**config.mk**
```make
export PLATFORM = ihp-sg13g2
export DESIGN_NAME = store_buffer_flat
export DESIGN_NICKNAME = d
export VERILOG_FILES = /design/src/rtl/store_buffer_if.sv /design/src/rtl/store_buffer.sv /design/src/flat_wrapper.sv
export SDC_FILE = /design/constraint.sdc
export NUM_CORES = 1
export LEC_CHECK = 0
export ABC_AREA = 1
export BUFFER_PORTS_ARGS = -buffer_cell sg13g2_buf_2
export CAP_MARGIN = 40
export CORE_ASPECT_RATIO = 1.75
export CORE_UTILIZATION = 47
export CTS_CLUSTER_DIAMETER = 30
export DETAILED_ROUTE_END_ITERATION = 16
export HOLD_SLACK_MARGIN = 0.1
export PLACE_DENSITY = 0.67
export SLEW_MARGIN = 20
export SYNTH_ARGS = -nofsm -noshare
export SYNTH_HDL_FRONTEND = slang
export SYNTH_SLANG_ARGS = --single-unit
```
**constraint.sdc**
```tcl
create_clock -name clk -period 1.92 [get_ports clk]
set_clock_uncertainty 0.05 [all_clocks]
set_input_delay 0.192 -clock clk [delete_from_list [all_inputs] [get_ports clk]]
set_output_delay 0.192 -clock clk [all_outputs]
set_load 0.02 [all_outputs]
```
**src/rtl/store_buffer_if.sv**
```systemverilog
// CPU request/response and data-memory signals of the store buffer.
// slave is the buffer's side; master is the CPU/memory environment side.
interface store_buffer_if #(
    parameter int unsigned DEPTH = 4
);
    localparam int unsigned CW = $clog2(DEPTH) + 1;

    logic          req_valid;
    logic          req_ready;
    logic          req_write;
    logic [4:0]    req_addr;
    logic [31:0]   req_wdata;
    logic          rsp_valid;
    logic [31:0]   rsp_rdata;
    logic [4:0]    dm_addr;
    logic [31:0]   dm_data;
    logic          dm_memWrite;
    logic          dm_memRead;
    logic [31:0]   dm_readData;
    logic [CW-1:0] count;
    logic          empty;

    modport slave (
        input  req_valid, req_write, req_addr, req_wdata, dm_readData,
        output req_ready, rsp_valid, rsp_rdata, dm_addr, dm_data, dm_memWrite, dm_memRead,
               count, empty
    );

    modport master (
        output req_valid, req_write, req_addr, req_wdata, dm_readData,
        input  req_ready, rsp_valid, rsp_rdata, dm_addr, dm_data, dm_memWrite, dm_memRead,
               count, empty
    );
endinterface

```
**src/rtl/store_buffer.sv**
```systemverilog
// Write-behind store buffer: stores queue in FIFO order and drain to memory one per idle cycle;
// loads forward from the youngest matching buffered store or read data memory.
module store_buffer #(
    parameter int unsigned DEPTH = 4
) (
    input logic           clk,
    input logic           reset,
    store_buffer_if.slave bus
);
    localparam int unsigned PW = $clog2(DEPTH);
    localparam int unsigned CW = PW + 1;

    typedef enum logic [1:0] {StIdle, StRead, StResp} state_e;

    state_e        r_state, w_state_d;
    logic [4:0]    r_addr [DEPTH];
    logic [31:0]   r_data [DEPTH];
    logic [PW-1:0] r_head, r_tail;
    logic [CW-1:0] r_count;
    logic [4:0]    r_ld_addr;
    logic [31:0]   r_rdata;

    logic          w_full, w_accept, w_load, w_store, w_drain, w_hit;
    logic [31:0]   w_fwd_data;
    logic [PW-1:0] w_idx;

    assign w_full        = (r_count == CW'(DEPTH));
    assign bus.req_ready = reset && (r_state == StIdle) && (!bus.req_write || !w_full);
    assign w_accept      = bus.req_valid && bus.req_ready;
    assign w_load        = w_accept && !bus.req_write;
    assign w_store       = w_accept && bus.req_write;
    // An accepted load blocks the drain, so the whole buffer is searched below.
    assign w_drain       = (r_state == StIdle) && (r_count != '0) && !w_load;

    assign bus.count     = r_count;
    assign bus.empty     = (r_count == '0);
    assign bus.rsp_rdata = r_rdata;

    // Walk from head to tail; later hits overwrite earlier ones so the youngest wins.
    always_comb begin
        w_hit      = 1'b0;
        w_fwd_data = '0;
        w_idx      = r_head;
        for (int unsigned i = 0; i < DEPTH; i++) begin
            w_idx = r_head + PW'(i);
            if ((CW'(i) < r_count) && (r_addr[w_idx] == bus.req_addr)) begin
                w_hit      = 1'b1;
                w_fwd_data = r_data[w_idx];
            end
        end
    end

    always_comb begin
        w_state_d       = r_state;
        bus.rsp_valid   = 1'b0;
        bus.dm_addr     = '0;
        bus.dm_data     = '0;
        bus.dm_memWrite = 1'b0;
        bus.dm_memRead  = 1'b0;
        unique case (r_state)
            StIdle: begin
                if (w_load) w_state_d = w_hit ? StResp : StRead;
                if (w_drain) begin
                    bus.dm_memWrite = 1'b1;
                    bus.dm_addr     = r_addr[r_head];
                    bus.dm_data     = r_data[r_head];
                end
            end
            StRead: begin
                bus.dm_memRead = 1'b1;
                bus.dm_addr    = r_ld_addr;
                w_state_d      = StResp;
            end
            StResp: begin
                bus.rsp_valid = 1'b1;
                w_state_d     = StIdle;
            end
            default: w_state_d = StIdle;
        endcase
    end

    always_ff @(posedge clk or negedge reset) begin
        if (!reset) begin
            r_state   <= StIdle;
            r_head    <= '0;
            r_tail    <= '0;
            r_count   <= '0;
            r_ld_addr <= '0;
            r_rdata   <= '0;
        end else begin
            r_state <= w_state_d;
            if (w_store) r_tail <= r_tail + PW'(1);
            if (w_drain) r_head <= r_head + PW'(1);
            r_count <= r_count + CW'(w_store) - CW'(w_drain);
            if (w_load) begin
                r_ld_addr <= bus.req_addr;
                if (w_hit) r_rdata <= w_fwd_data;
            end
            if (r_state == StRead) r_rdata <= bus.dm_readData;
        end
    end

    // Entry storage needs no reset: only slots between head and tail are ever read.
    always_ff @(posedge clk) begin
        if (w_store) begin
            r_addr[r_tail] <= bus.req_addr;
            r_data[r_tail] <= bus.req_wdata;
        end
    end
endmodule
```
**src/flat_wrapper.sv**
```systemverilog
// flat-port wrapper written by rule: the top's interface ports become plain ports
module store_buffer_flat 
#(
    parameter int unsigned DEPTH = 4
)
  (clk, reset, bus_req_valid, bus_req_write, bus_req_addr, bus_req_wdata, bus_dm_readData, bus_req_ready, bus_rsp_valid, bus_rsp_rdata, bus_dm_addr, bus_dm_data, bus_dm_memWrite, bus_dm_memRead, bus_count, bus_empty);
  store_buffer_if #(.DEPTH(DEPTH)) bus_i ();
  input logic clk;
  input logic reset;
  input wire logic [$bits(bus_i.req_valid)-1:0] bus_req_valid;
  input wire logic [$bits(bus_i.req_write)-1:0] bus_req_write;
  input wire logic [$bits(bus_i.req_addr)-1:0] bus_req_addr;
  input wire logic [$bits(bus_i.req_wdata)-1:0] bus_req_wdata;
  input wire logic [$bits(bus_i.dm_readData)-1:0] bus_dm_readData;
  output wire logic [$bits(bus_i.req_ready)-1:0] bus_req_ready;
  output wire logic [$bits(bus_i.rsp_valid)-1:0] bus_rsp_valid;
  output wire logic [$bits(bus_i.rsp_rdata)-1:0] bus_rsp_rdata;
  output wire logic [$bits(bus_i.dm_addr)-1:0] bus_dm_addr;
  output wire logic [$bits(bus_i.dm_data)-1:0] bus_dm_data;
  output wire logic [$bits(bus_i.dm_memWrite)-1:0] bus_dm_memWrite;
  output wire logic [$bits(bus_i.dm_memRead)-1:0] bus_dm_memRead;
  output wire logic [$bits(bus_i.count)-1:0] bus_count;
  output wire logic [$bits(bus_i.empty)-1:0] bus_empty;
  assign bus_i.req_valid = bus_req_valid;
  assign bus_i.req_write = bus_req_write;
  assign bus_i.req_addr = bus_req_addr;
  assign bus_i.req_wdata = bus_req_wdata;
  assign bus_i.dm_readData = bus_dm_readData;
  assign bus_req_ready = bus_i.req_ready;
  assign bus_rsp_valid = bus_i.rsp_valid;
  assign bus_rsp_rdata = bus_i.rsp_rdata;
  assign bus_dm_addr = bus_i.dm_addr;
  assign bus_dm_data = bus_i.dm_data;
  assign bus_dm_memWrite = bus_i.dm_memWrite;
  assign bus_dm_memRead = bus_i.dm_memRead;
  assign bus_count = bus_i.count;
  assign bus_empty = bus_i.empty;
  store_buffer #(.DEPTH(DEPTH)) u_core (.clk(clk), .reset(reset), .bus(bus_i));
endmodule
```
**ihp-sg13g2_excerpts/config.mk**
```make
# Excerpt of ihp-sg13g2/config.mk
# The design's config.mk overrides what is set with ?=.
export DONT_USE_CELLS += \
sg13g2_lgcp_1 \
sg13g2_sighold \
sg13g2_slgcp_1 \
sg13g2_dfrbp_2
export IO_PLACER_V ?= Metal2
export IO_PLACER_H ?= Metal3
export CORE_MARGIN ?= 17.5
export PLACE_DENSITY ?= 0.65
export MIN_ROUTING_LAYER    ?= Metal2
export MAX_ROUTING_LAYER    ?= Metal5
```
**ihp-sg13g2_excerpts/tech.lef**
```lef
# Excerpt of ihp-sg13g2/lef/sg13g2_tech.lef
LAYER Metal2
  TYPE ROUTING ;
  DIRECTION VERTICAL ;
  PITCH 0.48 ;
  WIDTH 0.20 ;
END Metal2
LAYER Metal3
  TYPE ROUTING ;
  DIRECTION HORIZONTAL ;
  PITCH 0.42 ;
  WIDTH 0.20 ;
END Metal3
LAYER Metal4
  TYPE ROUTING ;
  DIRECTION VERTICAL ;
  PITCH 0.48 ;
  WIDTH 0.20 ;
END Metal4
LAYER Metal5
  TYPE ROUTING ;
  DIRECTION HORIZONTAL ;
  PITCH 0.42 ;
  WIDTH 0.20 ;
END Metal5
# Excerpt of ihp-sg13g2/lef/sg13g2_stdcell.lef
SITE CoreSite
  CLASS CORE ;
  SIZE 0.48 BY 3.78 ;
END CoreSite
```
**ihp-sg13g2_excerpts/setRC.tcl**
```tcl
# Excerpt of ihp-sg13g2/setRC.tcl
# kohm/um and pF/um, for estimates until the routed wires are extracted.
set_layer_rc -layer Metal2 -resistance 2.53519E-03 -capacitance 1.69121E-04
set_layer_rc -layer Metal3 -resistance 1.54329E-03 -capacitance 1.82832E-04
set_layer_rc -layer Metal4 -resistance 6.31424E-04 -capacitance 1.66454E-04
set_layer_rc -layer Metal5 -resistance 6.84051E-04 -capacitance 8.57431E-05
set_wire_rc -signal -resistance 2.07259E-03 -capacitance 1.73072E-04
set_wire_rc -clock -resistance 2.48603E-03 -capacitance 1.44812E-04
```
**ihp-sg13g2_excerpts/cells.lib**
```liberty
/* Parts of the Liberty data used for synthesis and timing (excerpt, values as in the source). It
   holds, for a selection of cell families, the type with the most total area after synthesis of the
   first run. It also covers part of the worst setup path after layout of the first run. Delay
   tables are given for some arcs of that path, cut to the rows and columns near its slews and
   loads. The other tables are samples, cut to their first index points. Other cells, attributes and
   tables are omitted. */
/* ihp-sg13g2/lib/sg13g2_stdcell_typ_1p20V_25C.lib */
library (sg13g2_stdcell_typ_1p20V_25C) {
  delay_model : table_lookup;
  capacitive_load_unit (1,pf);
  leakage_power_unit : "1pW";
  time_unit : "1ns";
  voltage_unit : "1V";
  nom_temperature : 25;
  nom_voltage : 1.2;
  operating_conditions (sg13g2_stdcell_typ_1p20V_25C) {
    process : 1;
    temperature : 25;
    voltage : 1.2;
  }
  power_lut_template (POWER_7x7ds1) {
    variable_1 : input_transition_time;
    variable_2 : total_output_net_capacitance;
  }
  lu_table_template (TIMING_DELAY_7x7ds1) {
    variable_1 : input_net_transition;
    variable_2 : total_output_net_capacitance;
  }
  power_lut_template (passive_POWER_7x1ds1) {
    variable_1 : input_transition_time;
  }
  cell (sg13g2_a21oi_1) {
    area : 9.072;
    cell_leakage_power : 114.477;
    pin (Y) {
      direction : "output";
      function : "!((A1*A2)+B1)";
    }
    pin (A1) {
      direction : "input";
      capacitance : 0.00301392;
    }
    pin (A2) {
      direction : "input";
      capacitance : 0.00304949;
    }
    pin (B1) {
      direction : "input";
      capacitance : 0.00287829;
    }
  }
  cell (sg13g2_buf_4) {
    area : 14.5152;
    pin (X) {
      direction : "output";
      function : "A";
      timing () {
        related_pin : "A";
        timing_sense : positive_unate;
        timing_type : combinational;
        cell_fall (TIMING_DELAY_7x7ds1) {
          index_1 ("0.0186, 0.0966");
          index_2 ("0.001, 0.0936, 0.156");
          values ( \
            "0.0624446, 0.126646, 0.162059", \
            "0.0998451, 0.165055, 0.200625" \
          );
        }
      }
    }
    pin (A) {
      direction : "input";
      capacitance : 0.00370215;
    }
  }
  cell (sg13g2_dfrbpq_1) {
    area : 48.9888;
    cell_leakage_power : 510.516;
    pin (Q) {
      direction : "output";
      function : "IQ";
    }
    pin (CLK) {
      direction : "input";
      capacitance : 0.00276968;
      internal_power () {
        rise_power (passive_POWER_7x1ds1) {
          index_1 ("0.0186, 0.0966");
          values ( \
            "0.0110468, 0.0106605" \
          );
        }
      }
    }
    pin (D) {
      direction : "input";
      capacitance : 0.00141962;
    }
    pin (RESET_B) {
      direction : "input";
      capacitance : 0.00508666;
    }
    ff (IQ,IQN) {
      clear : "RESET_B'";
      clocked_on : "CLK";
      next_state : "D";
    }
  }
  cell (sg13g2_dfrbpq_2) {
    area : 50.8032;
    pin (Q) {
      direction : "output";
      function : "IQ";
      timing () {
        related_pin : "CLK";
        timing_sense : non_unate;
        timing_type : rising_edge;
        cell_rise (TIMING_DELAY_7x7ds1) {
          index_1 ("0.0186, 0.0966, 0.174");
          index_2 ("0.001, 0.0468, 0.078");
          values ( \
            "0.167479, 0.239245, 0.282804", \
            "0.205028, 0.276785, 0.320311", \
            "0.230715, 0.302456, 0.345941" \
          );
        }
      }
    }
    pin (CLK) {
      direction : "input";
      capacitance : 0.00277906;
    }
    pin (D) {
      direction : "input";
      capacitance : 0.00142328;
    }
    pin (RESET_B) {
      direction : "input";
      capacitance : 0.00513072;
    }
    ff (IQ,IQN) {
      clear : "RESET_B'";
      clocked_on : "CLK";
      next_state : "D";
    }
  }
  cell (sg13g2_inv_8) {
    area : 18.144;
    pin (Y) {
      direction : "output";
      function : "!(A)";
      timing () {
        related_pin : "A";
        timing_sense : negative_unate;
        timing_type : combinational;
        cell_fall (TIMING_DELAY_7x7ds1) {
          index_1 ("0.0186, 0.0966");
          index_2 ("0.001, 0.1872, 0.312");
          values ( \
            "0.0159371, 0.0723144, 0.107146", \
            "0.0310848, 0.117886, 0.155919" \
          );
        }
      }
    }
    pin (A) {
      direction : "input";
      capacitance : 0.0224507;
    }
  }
  cell (sg13g2_nand2_1) {
    area : 7.2576;
    cell_leakage_power : 81.2456;
    pin (Y) {
      direction : "output";
      function : "!(A*B)";
      timing () {
        related_pin : "A";
        timing_sense : negative_unate;
        timing_type : combinational;
        cell_rise (TIMING_DELAY_7x7ds1) {
          index_1 ("0.0186, 0.0966");
          index_2 ("0.001, 0.0234");
          values ( \
            "0.022718, 0.0868603", \
            "0.0437056, 0.129513" \
          );
        }
      }
      internal_power () {
        related_pin : "B";
        rise_power (POWER_7x7ds1) {
          index_1 ("0.0186, 0.0966, 0.174");
          index_2 ("0.001, 0.0234, 0.039");
          values ( \
            "0.00191815, 0.00206323, 0.00203896", \
            "0.00176814, 0.00192937, 0.00193448", \
            "0.00188254, 0.00186873, 0.00190522" \
          );
        }
      }
    }
    pin (A) {
      direction : "input";
      capacitance : 0.00288593;
    }
    pin (B) {
      direction : "input";
      capacitance : 0.00297812;
    }
  }
  cell (sg13g2_nor2_1) {
    area : 7.2576;
    cell_leakage_power : 82.9235;
    pin (Y) {
      direction : "output";
      function : "!(A+B)";
    }
    pin (A) {
      direction : "input";
      capacitance : 0.00304068;
    }
    pin (B) {
      direction : "input";
      capacitance : 0.00291906;
    }
  }
  cell (sg13g2_nor2b_2) {
    area : 12.7008;
    pin (Y) {
      direction : "output";
      function : "!(A+!B_N)";
      timing () {
        related_pin : "A";
        timing_sense : negative_unate;
        timing_type : combinational;
        cell_rise (TIMING_DELAY_7x7ds1) {
          index_1 ("0.0186, 0.0966");
          index_2 ("0.001, 0.0468");
          values ( \
            "0.0307219, 0.166918", \
            "0.0513053, 0.202243" \
          );
        }
      }
    }
    pin (A) {
      direction : "input";
      capacitance : 0.00567165;
    }
    pin (B_N) {
      direction : "input";
      capacitance : 0.00268047;
    }
  }
  cell (sg13g2_o21ai_1) {
    area : 9.072;
    cell_leakage_power : 126.64;
    pin (Y) {
      direction : "output";
      function : "!((A1+A2)*B1)";
    }
    pin (A1) {
      direction : "input";
      capacitance : 0.00337155;
    }
    pin (A2) {
      direction : "input";
      capacitance : 0.0033406;
    }
    pin (B1) {
      direction : "input";
      capacitance : 0.00320963;
    }
  }
}
```
The excerpt's cells in the synthesized netlist of the first run.
Cells by type: dfrbpq_1 (count 194, total area 9503.8 um^2); nand2_1 (count 534, total area 3875.6 um^2); o21ai_1 (count 317, total area 2875.8 um^2); nor2_1 (count 161, total area 1168.5 um^2); a21oi_1 (count 78, total area 707.6 um^2); buf_4 (count 18, total area 261.3 um^2); nor2b_2 (count 5, total area 63.5 um^2); inv_8 (count 1, total area 18.1 um^2); types not in the excerpt (19) (count 600, total area 6266.9 um^2); all cells (count 1908, total area 24741.2 um^2).

Slew, load and delay along the final worst setup path of the first run. With extracted wires. A load is pins plus wire; the timer also models wire resistance, so a delay can differ from the table's value at that load.

Path type: reg-to-reg. Clock arrival at the launching flip-flop: 0.2874 ns.

Arcs: dfrbpq_2 (pins CLK to Q, edge in and out rise to rise, wire delay to the input 0.0000 ns, input slew 0.0216 ns, output load 0.0457 pF, cell delay 0.2386 ns); buf_8 (pins A to X, edge in and out rise to rise, wire delay to the input 0.0004 ns, input slew 0.1022 ns, output load 0.0441 pF, cell delay 0.1123 ns); inv_8 (pins A to Y, edge in and out rise to fall, wire delay to the input 0.0009 ns, input slew 0.0373 ns, output load 0.0349 pF, cell delay 0.0310 ns); buf_4 (pins A to X, edge in and out fall to fall, wire delay to the input 0.0001 ns, input slew 0.0219 ns, output load 0.0304 pF, cell delay 0.0841 ns); nand2_1 (pins A to Y, edge in and out fall to rise, wire delay to the input 0.0008 ns, input slew 0.0368 ns, output load 0.0079 pF, cell delay 0.0488 ns); nand2_2 (pins A to Y, edge in and out rise to fall, wire delay to the input 0.0001 ns, input slew 0.0509 ns, output load 0.0144 pF, cell delay 0.0683 ns); nand2_1 (pins B to Y, edge in and out fall to rise, wire delay to the input 0.0002 ns, input slew 0.0577 ns, output load 0.0080 pF, cell delay 0.0621 ns); nand2_1 (pins A to Y, edge in and out rise to fall, wire delay to the input 0.0000 ns, input slew 0.0508 ns, output load 0.0050 pF, cell delay 0.0576 ns); nand2_1 (pins A to Y, edge in and out fall to rise, wire delay to the input 0.0001 ns, input slew 0.0445 ns, output load 0.0041 pF, cell delay 0.0396 ns); nand2_1 (pins A to Y, edge in and out rise to fall, wire delay to the input 0.0000 ns, input slew 0.0509 ns, output load 0.0060 pF, cell delay 0.0623 ns); nor2b_1 (pins A to Y, edge in and out fall to rise, wire delay to the input 0.0001 ns, input slew 0.0497 ns, output load 0.0084 pF, cell delay 0.0902 ns); nand3_1 (pins C to Y, edge in and out rise to fall, wire delay to the input 0.0001 ns, input slew 0.0892 ns, output load 0.0118 pF, cell delay 0.1482 ns); buf_8 (pins A to X, edge in and out fall to fall, wire delay to the input 0.0002 ns, input slew 0.1244 ns, output load 0.0306 pF, cell delay 0.1197 ns); nand2_2 (pins B to Y, edge in and out fall to rise, wire delay to the input 0.0007 ns, input slew 0.0301 ns, output load 0.0067 pF, cell delay 0.0367 ns); nor2_2 (pins A to Y, edge in and out rise to fall, wire delay to the input 0.0000 ns, input slew 0.0440 ns, output load 0.0112 pF, cell delay 0.0466 ns); buf_8 (pins A to X, edge in and out fall to fall, wire delay to the input 0.0002 ns, input slew 0.0319 ns, output load 0.0582 pF, cell delay 0.0892 ns); buf_2 (pins A to X, edge in and out fall to fall, wire delay to the input 0.0008 ns, input slew 0.0363 ns, output load 0.0151 pF, cell delay 0.0883 ns); nor2b_2 (pins A to Y, edge in and out fall to rise, wire delay to the input 0.0001 ns, input slew 0.0355 ns, output load 0.0173 pF, cell delay 0.0848 ns); nand3_1 (pins A to Y, edge in and out rise to fall, wire delay to the input 0.0002 ns, input slew 0.0879 ns, output load 0.0126 pF, cell delay 0.1426 ns); nand2_1 (pins B to Y, edge in and out fall to rise, wire delay to the input 0.0002 ns, input slew 0.1302 ns, output load 0.0019 pF, cell delay 0.0619 ns).

Data arrival time: 2.0053 ns. Data required time: 2.0451 ns. Path slack: 0.0398 ns.

==> results of run 1 <==
## placed cells by master, fill, tap and decap left out, types with 20 or more instances in the layout
master         synthesis  final
o21ai_1              317    317
tiehi                  1    148
nor2b_1               35     25
nand2_1              534    507
nand2_2               16     43
buf_8                 24     33
a21oi_1               78     78
nand3_1               97     97
buf_1                 63    165
nand2b_1              57     57
mux2_1                28     28
inv_1                 93     95
dlygate4sd3_1          0     62
nor3_2                30     44
and2_1                39     38
dfrbpq_1             194    189
nor2_1               161    156
buf_2                 39    195
buf_4                 18     46
buf_16                 8     49
nor3_1                34     20
## timing repair
action	CTS	global route
endpoints found under the setup margin	66	70
setup buffers	4	19
pin swaps	7	26
gates resized for setup	48	102
hold buffers	62	0
cloned	0	0
hold endpoints to repair	145	0
## state kept, by name, indices dropped and copies added, names as in the netlist
name,count
u_core.r_state,2
u_core.bus.count,3
u_core.bus.rsp_rdata,32
u_core.r_head,2
u_core.r_data,128
u_core.r_addr,20
u_core.r_ld_addr,5
u_core.r_tail,2
## final cells by class
cell class | instances | area, um^2 | share of cell area (%)
multi-input combinational | 1466 | 13000 | 40.8
sequential | 194 | 9510 | 30.0
timing repair buffer | 501 | 5430 | 17.1
clock buffer | 49 | 2220 | 7.00
tie | 148 | 1070 | 3.38
inverter | 95 | 532 | 1.67
clock inverter | 2 | 10.9 | 0.0343
## worst register-to-register path, stage by stage, from the launching register on
cell      delay [ps]
dfrbpq_2         240
buf_8            110
inv_8             30
buf_4             80
nand2_1           50
nand2_2           70
nand2_1           60
nand2_1           60
nand2_1           40
nand2_1           60
nor2b_1           90
nand3_1          150
buf_8            120
nand2_2           40
nor2_2            50
buf_8             90
buf_2             90
nor2b_2           80
nand3_1          140
nand2_1           60
## cells by family (layout without fill, tap and decap cells)
group	after synthesis	in the layout	synth area share, %
and+or+nand+nor	1022	1022	33.6
AOI/OAI and AO/OA	395	395	14.5
DFF	194	194	38.4
buffers and inverters	247	647	10.2
other	1	148	0.0293
muxes	28	28	2.05
xor gates and xnor gates	21	21	1.23
## path summary, 6_finish.rpt
check                                                  endpoint  slack, ps  depth (start not counted)
max in group asynchronous          u_core.r_tail[0]$_DFFE_PN0P_        820                          5
hold / removal                   u_core.r_data[3][24]$_DFFE_PP_        140                          3
min in group asynchronous  u_core.bus.rsp_rdata[23]$_DFFE_PN0P_        280                          2
setup reg to reg           u_core.bus.rsp_rdata[20]$_DFFE_PN0P_         40                         19
hold reg to reg                  u_core.r_data[1][12]$_DFFE_PP_        240                          2
setup / recovery           u_core.bus.rsp_rdata[20]$_DFFE_PN0P_         40                         19
## through the flow
step	cells	setup TNS (ps)
finish	2455	0
global route	2455	-564
CTS	2438	0
detailed placement	2321	-2720
global placement	2321	-2460
floorplan	2055	0
## routing by layer
| metal | up-vias | share of wire, % | track usage [%] |
|---|---|---|---|
| Metal5 | - | 0.021 | 0 |
| Metal4 | 4 | 3.9 | 0.355 |
| Metal3 | 336 | 42 | 16.1 |
| Metal2 | 6045 | 54 | 26.1 |
| Metal1 | 7271 | - | - |
## Yosys cell counts
master,n,area share [%]
nand2_1,534,16
o21ai_1,317,12
dfrbpq_1,194,38
nor2_1,161,4.7
nand3_1,97,3.6
inv_1,93,2.0
a21oi_1,78,2.9
buf_1,63,1.8
nand2b_1,57,2.1
and2_1,39,1.4
buf_2,39,1.4
nor2b_1,35,1.3
nor3_1,34,1.2
nor3_2,30,2.0
mux2_1,28,2.1
buf_8,24,2.3
xnor2_1,19,1.1
buf_4,18,1.1
nand2_2,16,0.70
nor2_2,13,0.57
buf_16,8,1.5
nor2b_2,5,0.26
xor2_1,2,0.12
inv_2,1,0.029
inv_8,1,0.073
nor4_1,1,0.044
tiehi,1,0.029
## where the power goes
part	total [W]	internal, W	switching, W
clock network	0.00515	0.00370	0.00145
registers	0.00885	0.00799	0.000861
logic	0.0108	0.00461	0.00621
total	0.0248	0.0163	0.00852
==> impl_metrics.yaml, run 1 <==
worst_setup_path:
  crit_buf_inv: 6
  r2r_start: "u_core.r_head[0]$_DFFE_PN0P_"
  slowest_delay_ps: 240
  worstSetupEndpointType: "flip-flop"
  start_kind: "flip-flop"
  crit_type: "flip-flop to flip-flop"
  cp_cell_sequence: "buf_8, inv_8, buf_4, nand2_1, nand2_2, nand2_1, nand2_1, nand2_1, nand2_1, nor2b_1, nand3_1, buf_8, nand2_2, nor2_2, buf_8, buf_2, nor2b_2, nand3_1, nand2_1"
  cp_max_fo: 7
  worst_path_dominant_cell_family: "simple AND/OR/NAND/NOR gates"
  required_ps: 2050
  crit_start: "u_core.r_head[0]$_DFFE_PN0P_"
  crit_slowest_cell: "dfrbpq_2"
  cp_data_arrival_time_ps: 2010
  cpMostUsedCell: "nand2_1"
global_route:
  grt_pass1_wl_um: 86900
  grt-ovfl-total: 0
  grt_pass1_vias: 13452
  antenna_found_initial: 0
  grt_max_degree: 17
  grt_usage_pct: 10.4
hold_path:
  min-delay-start: "bus_req_wdata[24]"
  hold_path_class: "input pin to flip-flop"
cells_and_area:
  fill_cells: 2837
  nNetsFinal: 2528
  drive_above_1_share_pct: 18.4
  utilization_pct: 61.5
  area_growth_pct: 28.3
  final_cell_area_um2: 31700
  antennaDiodeCount: 0
detailed_routing:
  drt-metal2-wl_um: 30300
  dr_wl_metal3_um: 23500
  routed_wl_um: 56000
  route.vias.total: 13656
  vias_per_cell: 5.56
  drcViolationCount: 0
  drt-initial-drc-count: 826
  postRouteAntennaNets: 0
  wl_metal4_um: 2190
  post_drt_wl_per_cell_um: 22.8
  drtPass1Iterations: 5
sta:
  worst_pin_slew_ps: 359
  post-route-period-util_pct: 97.9
  fin_crit_ps: 1880
  maxSlewHeadroom_pct: 85.7
  fmax_ghz: 0.532
  setup_violations: 0
  hold_ws_ps: 136
  slew_viol_final: 0
  rsz0062_at_grt: "yes"
  hold_viol: 0
  fin_ws_ps: 39.8
  drv_fanout: 1
floorplanning:
  core-area_um2: 51600
  die_area_um2: 70600
  fp.dieH_um: 339
  io_pins: 150
  row_count: 79
  taps: 0
  die_x_um: 208
  initial_core_util_pct: 47.9
synth:
  syn-cell-area_um2: 24700
  synthCells: 1908
  ys_ff_latch: 194
  synth_cell_type_count: 27
  yosysWarnings: 1
  syn_avg_cell_area_um2: 13.0
  synth.yosys.seq_area_share_pct: 38.4
power_and_ir_drop:
  power.density_nw_per_um2: 782
  p_leak_nw: 1450
  total_power_w: 0.0248
  vdd_drop_max_uv: 28300
clocking:
  path_clk_slew_ps: 20
  clk_path_buf_depth: 3
  cts_sinks: 194
  tritoncts: "done"
  tritoncts.num_buffers: 49
  htreeDepth: 5
  clk_latency_ps: 300
  ctsRootBufferMaster: "buf_16"
placed_design:
  place.gp.congestion: 0.499
  dpl_worst_slack_ps: -125
  numPortBuffers: 149
  post_dp_cell_area_um2: 27600
  hpwl_um: 45100
run_status:
  violations: "max-fanout violations"
  status: "finished with violations"
flow_run:
  drv_cap: 0
Note: power is estimated with default switching activity, not from simulation.
==> run 2, diff against run 1 <==
--- a/config.mk
+++ b/config.mk
@@ -8,12 +8,14 @@
 export ABC_AREA = 1
 export BUFFER_PORTS_ARGS = -buffer_cell sg13g2_buf_2
 export CAP_MARGIN = 40
+export CELL_PAD_IN_SITES_DETAIL_PLACEMENT = 1
+export CELL_PAD_IN_SITES_GLOBAL_PLACEMENT = 1
 export CORE_ASPECT_RATIO = 1.75
 export CORE_UTILIZATION = 47
 export CTS_CLUSTER_DIAMETER = 30
 export DETAILED_ROUTE_END_ITERATION = 16
 export HOLD_SLACK_MARGIN = 0.1
-export PLACE_DENSITY = 0.67
+export PLACE_DENSITY_LB_ADDON = 0.1
 export SLEW_MARGIN = 20
 export SYNTH_ARGS = -nofsm -noshare
 export SYNTH_HDL_FRONTEND = slang
==> impl_metrics.yaml, run 2 (synthesis results as in run 1) <==
worst_setup_path:
  required_ps: 2040
  cp_data_arrival_time_ps: 2140
  start_kind: "flip-flop"
  crit_type: "flip-flop to flip-flop"
  worstSetupEndpointType: "flip-flop"
  cp_max_fo: 8
floorplanning:
  die_x_um: 208
  taps: 0
  row_count: 79
  fp.dieH_um: 339
  initial_core_util_pct: 47.9
  die_area_um2: 70600
  io_pins: 150
  core-area_um2: 51600
detailed_routing:
  route.vias.total: 14632
  post_drt_wl_per_cell_um: 28.1
  postRouteAntennaNets: 0
  drtPass1Iterations: 5
  routed_wl_um: 69600
  vias_per_cell: 5.92
  drcViolationCount: 0
  drt-initial-drc-count: 956
  drt-metal2-wl_um: 41300
  wl_metal4_um: 3920
  dr_wl_metal3_um: 24200
clocking:
  tritoncts: "done"
  clk_latency_ps: 300
  cts_sinks: 194
  htreeDepth: 5
  ctsRootBufferMaster: "buf_16"
  tritoncts.num_buffers: 49
  clk_path_buf_depth: 3
  path_clk_slew_ps: 20
cells_and_area:
  final_cell_count_no_fill: 2473
  regMostFlops: "u_core.r_data"
  fill_cells: 3627
  nNetsFinal: 2546
  antennaDiodeCount: 0
  area_growth_pct: 32.7
  largest_reg_flops: 128
  drive_above_1_share_pct: 22.1
  layout_commonest_cell: "nand2_1"
  final_cell_mix: "nand2_1, o21ai_1, buf_2, dfrbpq_1, buf_1"
sta:
  worst_pin_slew_ps: 349
  maxSlewHeadroom_pct: 86.1
  hold_viol: 0
  setup_violations: 28
  fmax_ghz: 0.497
  slew_viol_final: 0
  post-route-period-util_pct: 105
  rsz0062_at_grt: "yes"
  fin_ws_ps: -92.4
  fin_crit_ps: 2010
  drv_fanout: 1
placed_design:
  hpwl_um: 53200
  place.gp.congestion: 0.502
  dpl_worst_slack_ps: -89.1
  numPortBuffers: 149
  place_inst: 2329
global_route:
  grt_usage_pct: 12.6
  grt_max_degree: 17
  grt_pass1_vias: 14273
  grt-ovfl-total: 0
  antenna_found_initial: 0
  grt_pass1_wl_um: 102000
run_status:
  status: "finished with violations"
  violations: "max-fanout violations, negative setup slack"
power_and_ir_drop:
  p_leak_nw: 1150
  vdd_drop_max_uv: 10100
  total_power_w: 0.0264
  power.density_nw_per_um2: 805
flow_run:
  drv_cap: 0
hold_path:
  hold_path_class: "input pin to flip-flop"
## run 2: cell count changes in the layout (fill, tap and decap cells not counted), moves of 7 or more
| cell | before | now |
|---|---|---|
| nor3_1 | 20 | 10 |
| buf_16 | 49 | 56 |
| nand2_2 | 43 | 74 |
| nor2b_2 | 15 | 23 |
| nor3_2 | 44 | 54 |
| buf_1 | 165 | 151 |
| buf_8 | 33 | 60 |
| nor2_1 | 156 | 146 |
| nor2b_1 | 25 | 17 |
| nand2_1 | 507 | 476 |
| nor2_2 | 18 | 28 |
## run 2: cell type report
cell class                 count  area (um^2)  share of cell area (%)
clock buffer                  49         2220                    6.77
clock inverter                 2         10.9                  0.0332
multi-input combinational   1466        13200                    40.3
tie                          148         1070                    3.27
sequential                   194         9510                    29.0
timing repair buffer         519         6250                    19.0
inverter                      95          533                    1.62
## run 2: worst paths after layout
kind / start / to / slack [ps] / depth (start not counted)
setup / recovery: u_core.r_head[0]$_DFFE_PN0P_ / u_core.bus.rsp_rdata[13]$_DFFE_PN0P_ / -90 / 17
hold / removal: bus_req_wdata[0] / u_core.r_data[1][0]$_DFFE_PP_ / 150 / 3
setup reg to reg: u_core.r_head[0]$_DFFE_PN0P_ / u_core.bus.rsp_rdata[13]$_DFFE_PN0P_ / -90 / 17
hold reg to reg: u_core.r_data[1][8]$_DFFE_PP_ / u_core.r_data[1][8]$_DFFE_PP_ / 240 / 2
max in group asynchronous: reset / u_core.bus.rsp_rdata[12]$_DFFE_PN0P_ / 640 / 5
min in group asynchronous: reset / u_core.bus.rsp_rdata[3]$_DFFE_PN0P_ / 200 / 2
## run 2: critical path, cell delays in order (launching register included)
cell and delay (ps):
dfrbpq_2 240, xor2_1 200, buf_2 150, buf_8 100, nand2_2 60, nand3_1 60
nand3_1 140, nor2_2 90, nand2_2 110, buf_2 120, buf_8 100, buf_8 90
nor2_2 60, nor2_1 50, nand2_1 60, nand2b_1 80, nand2_2 60, nand3_1 70
## run 2: metal layers
layer   track usage [%]  part of all wire (%)  vias to the layer above
Metal1                -                     -                     7289
Metal2             35.3                    59                     6894
Metal3             16.1                    35                      436
Metal4            0.601                   5.6                       13
Metal5                0                  0.11                        -
## run 2: where the power goes
part / internal [W] / switching, W
Sequential: 0.00799 / 0.000941
Clock: 0.00370 / 0.00154
Combinational: 0.00521 / 0.00704
## run 2: metrics by stage
step / hold slack (ps) / cell area (um^2) / TNS (ps) / utilization [%]
2_1_floorplan: 218 / 25800 / 0 / -
3_3_place_gp: 228 / 28000 / -4.04 / 54.3
3_5_place_dp: 234 / 28000 / -1060 / 54.3
4_1_cts: 107 / 31600 / -47.1 / 61.3
5_1_grt: 122 / 32800 / -4060 / 63.6
6_report: 146 / 32800 / -1290 / 63.6
## run 2: what timing repair did
item | 4_1_cts | 5_1_grt
setup buffers | 3 | 35
hold endpoints to repair | 154 | 0
pin swaps | 6 | 55
hold buffers | 62 | 0
endpoints found under the setup margin | 70 | 154
gates resized for setup | 81 | 181
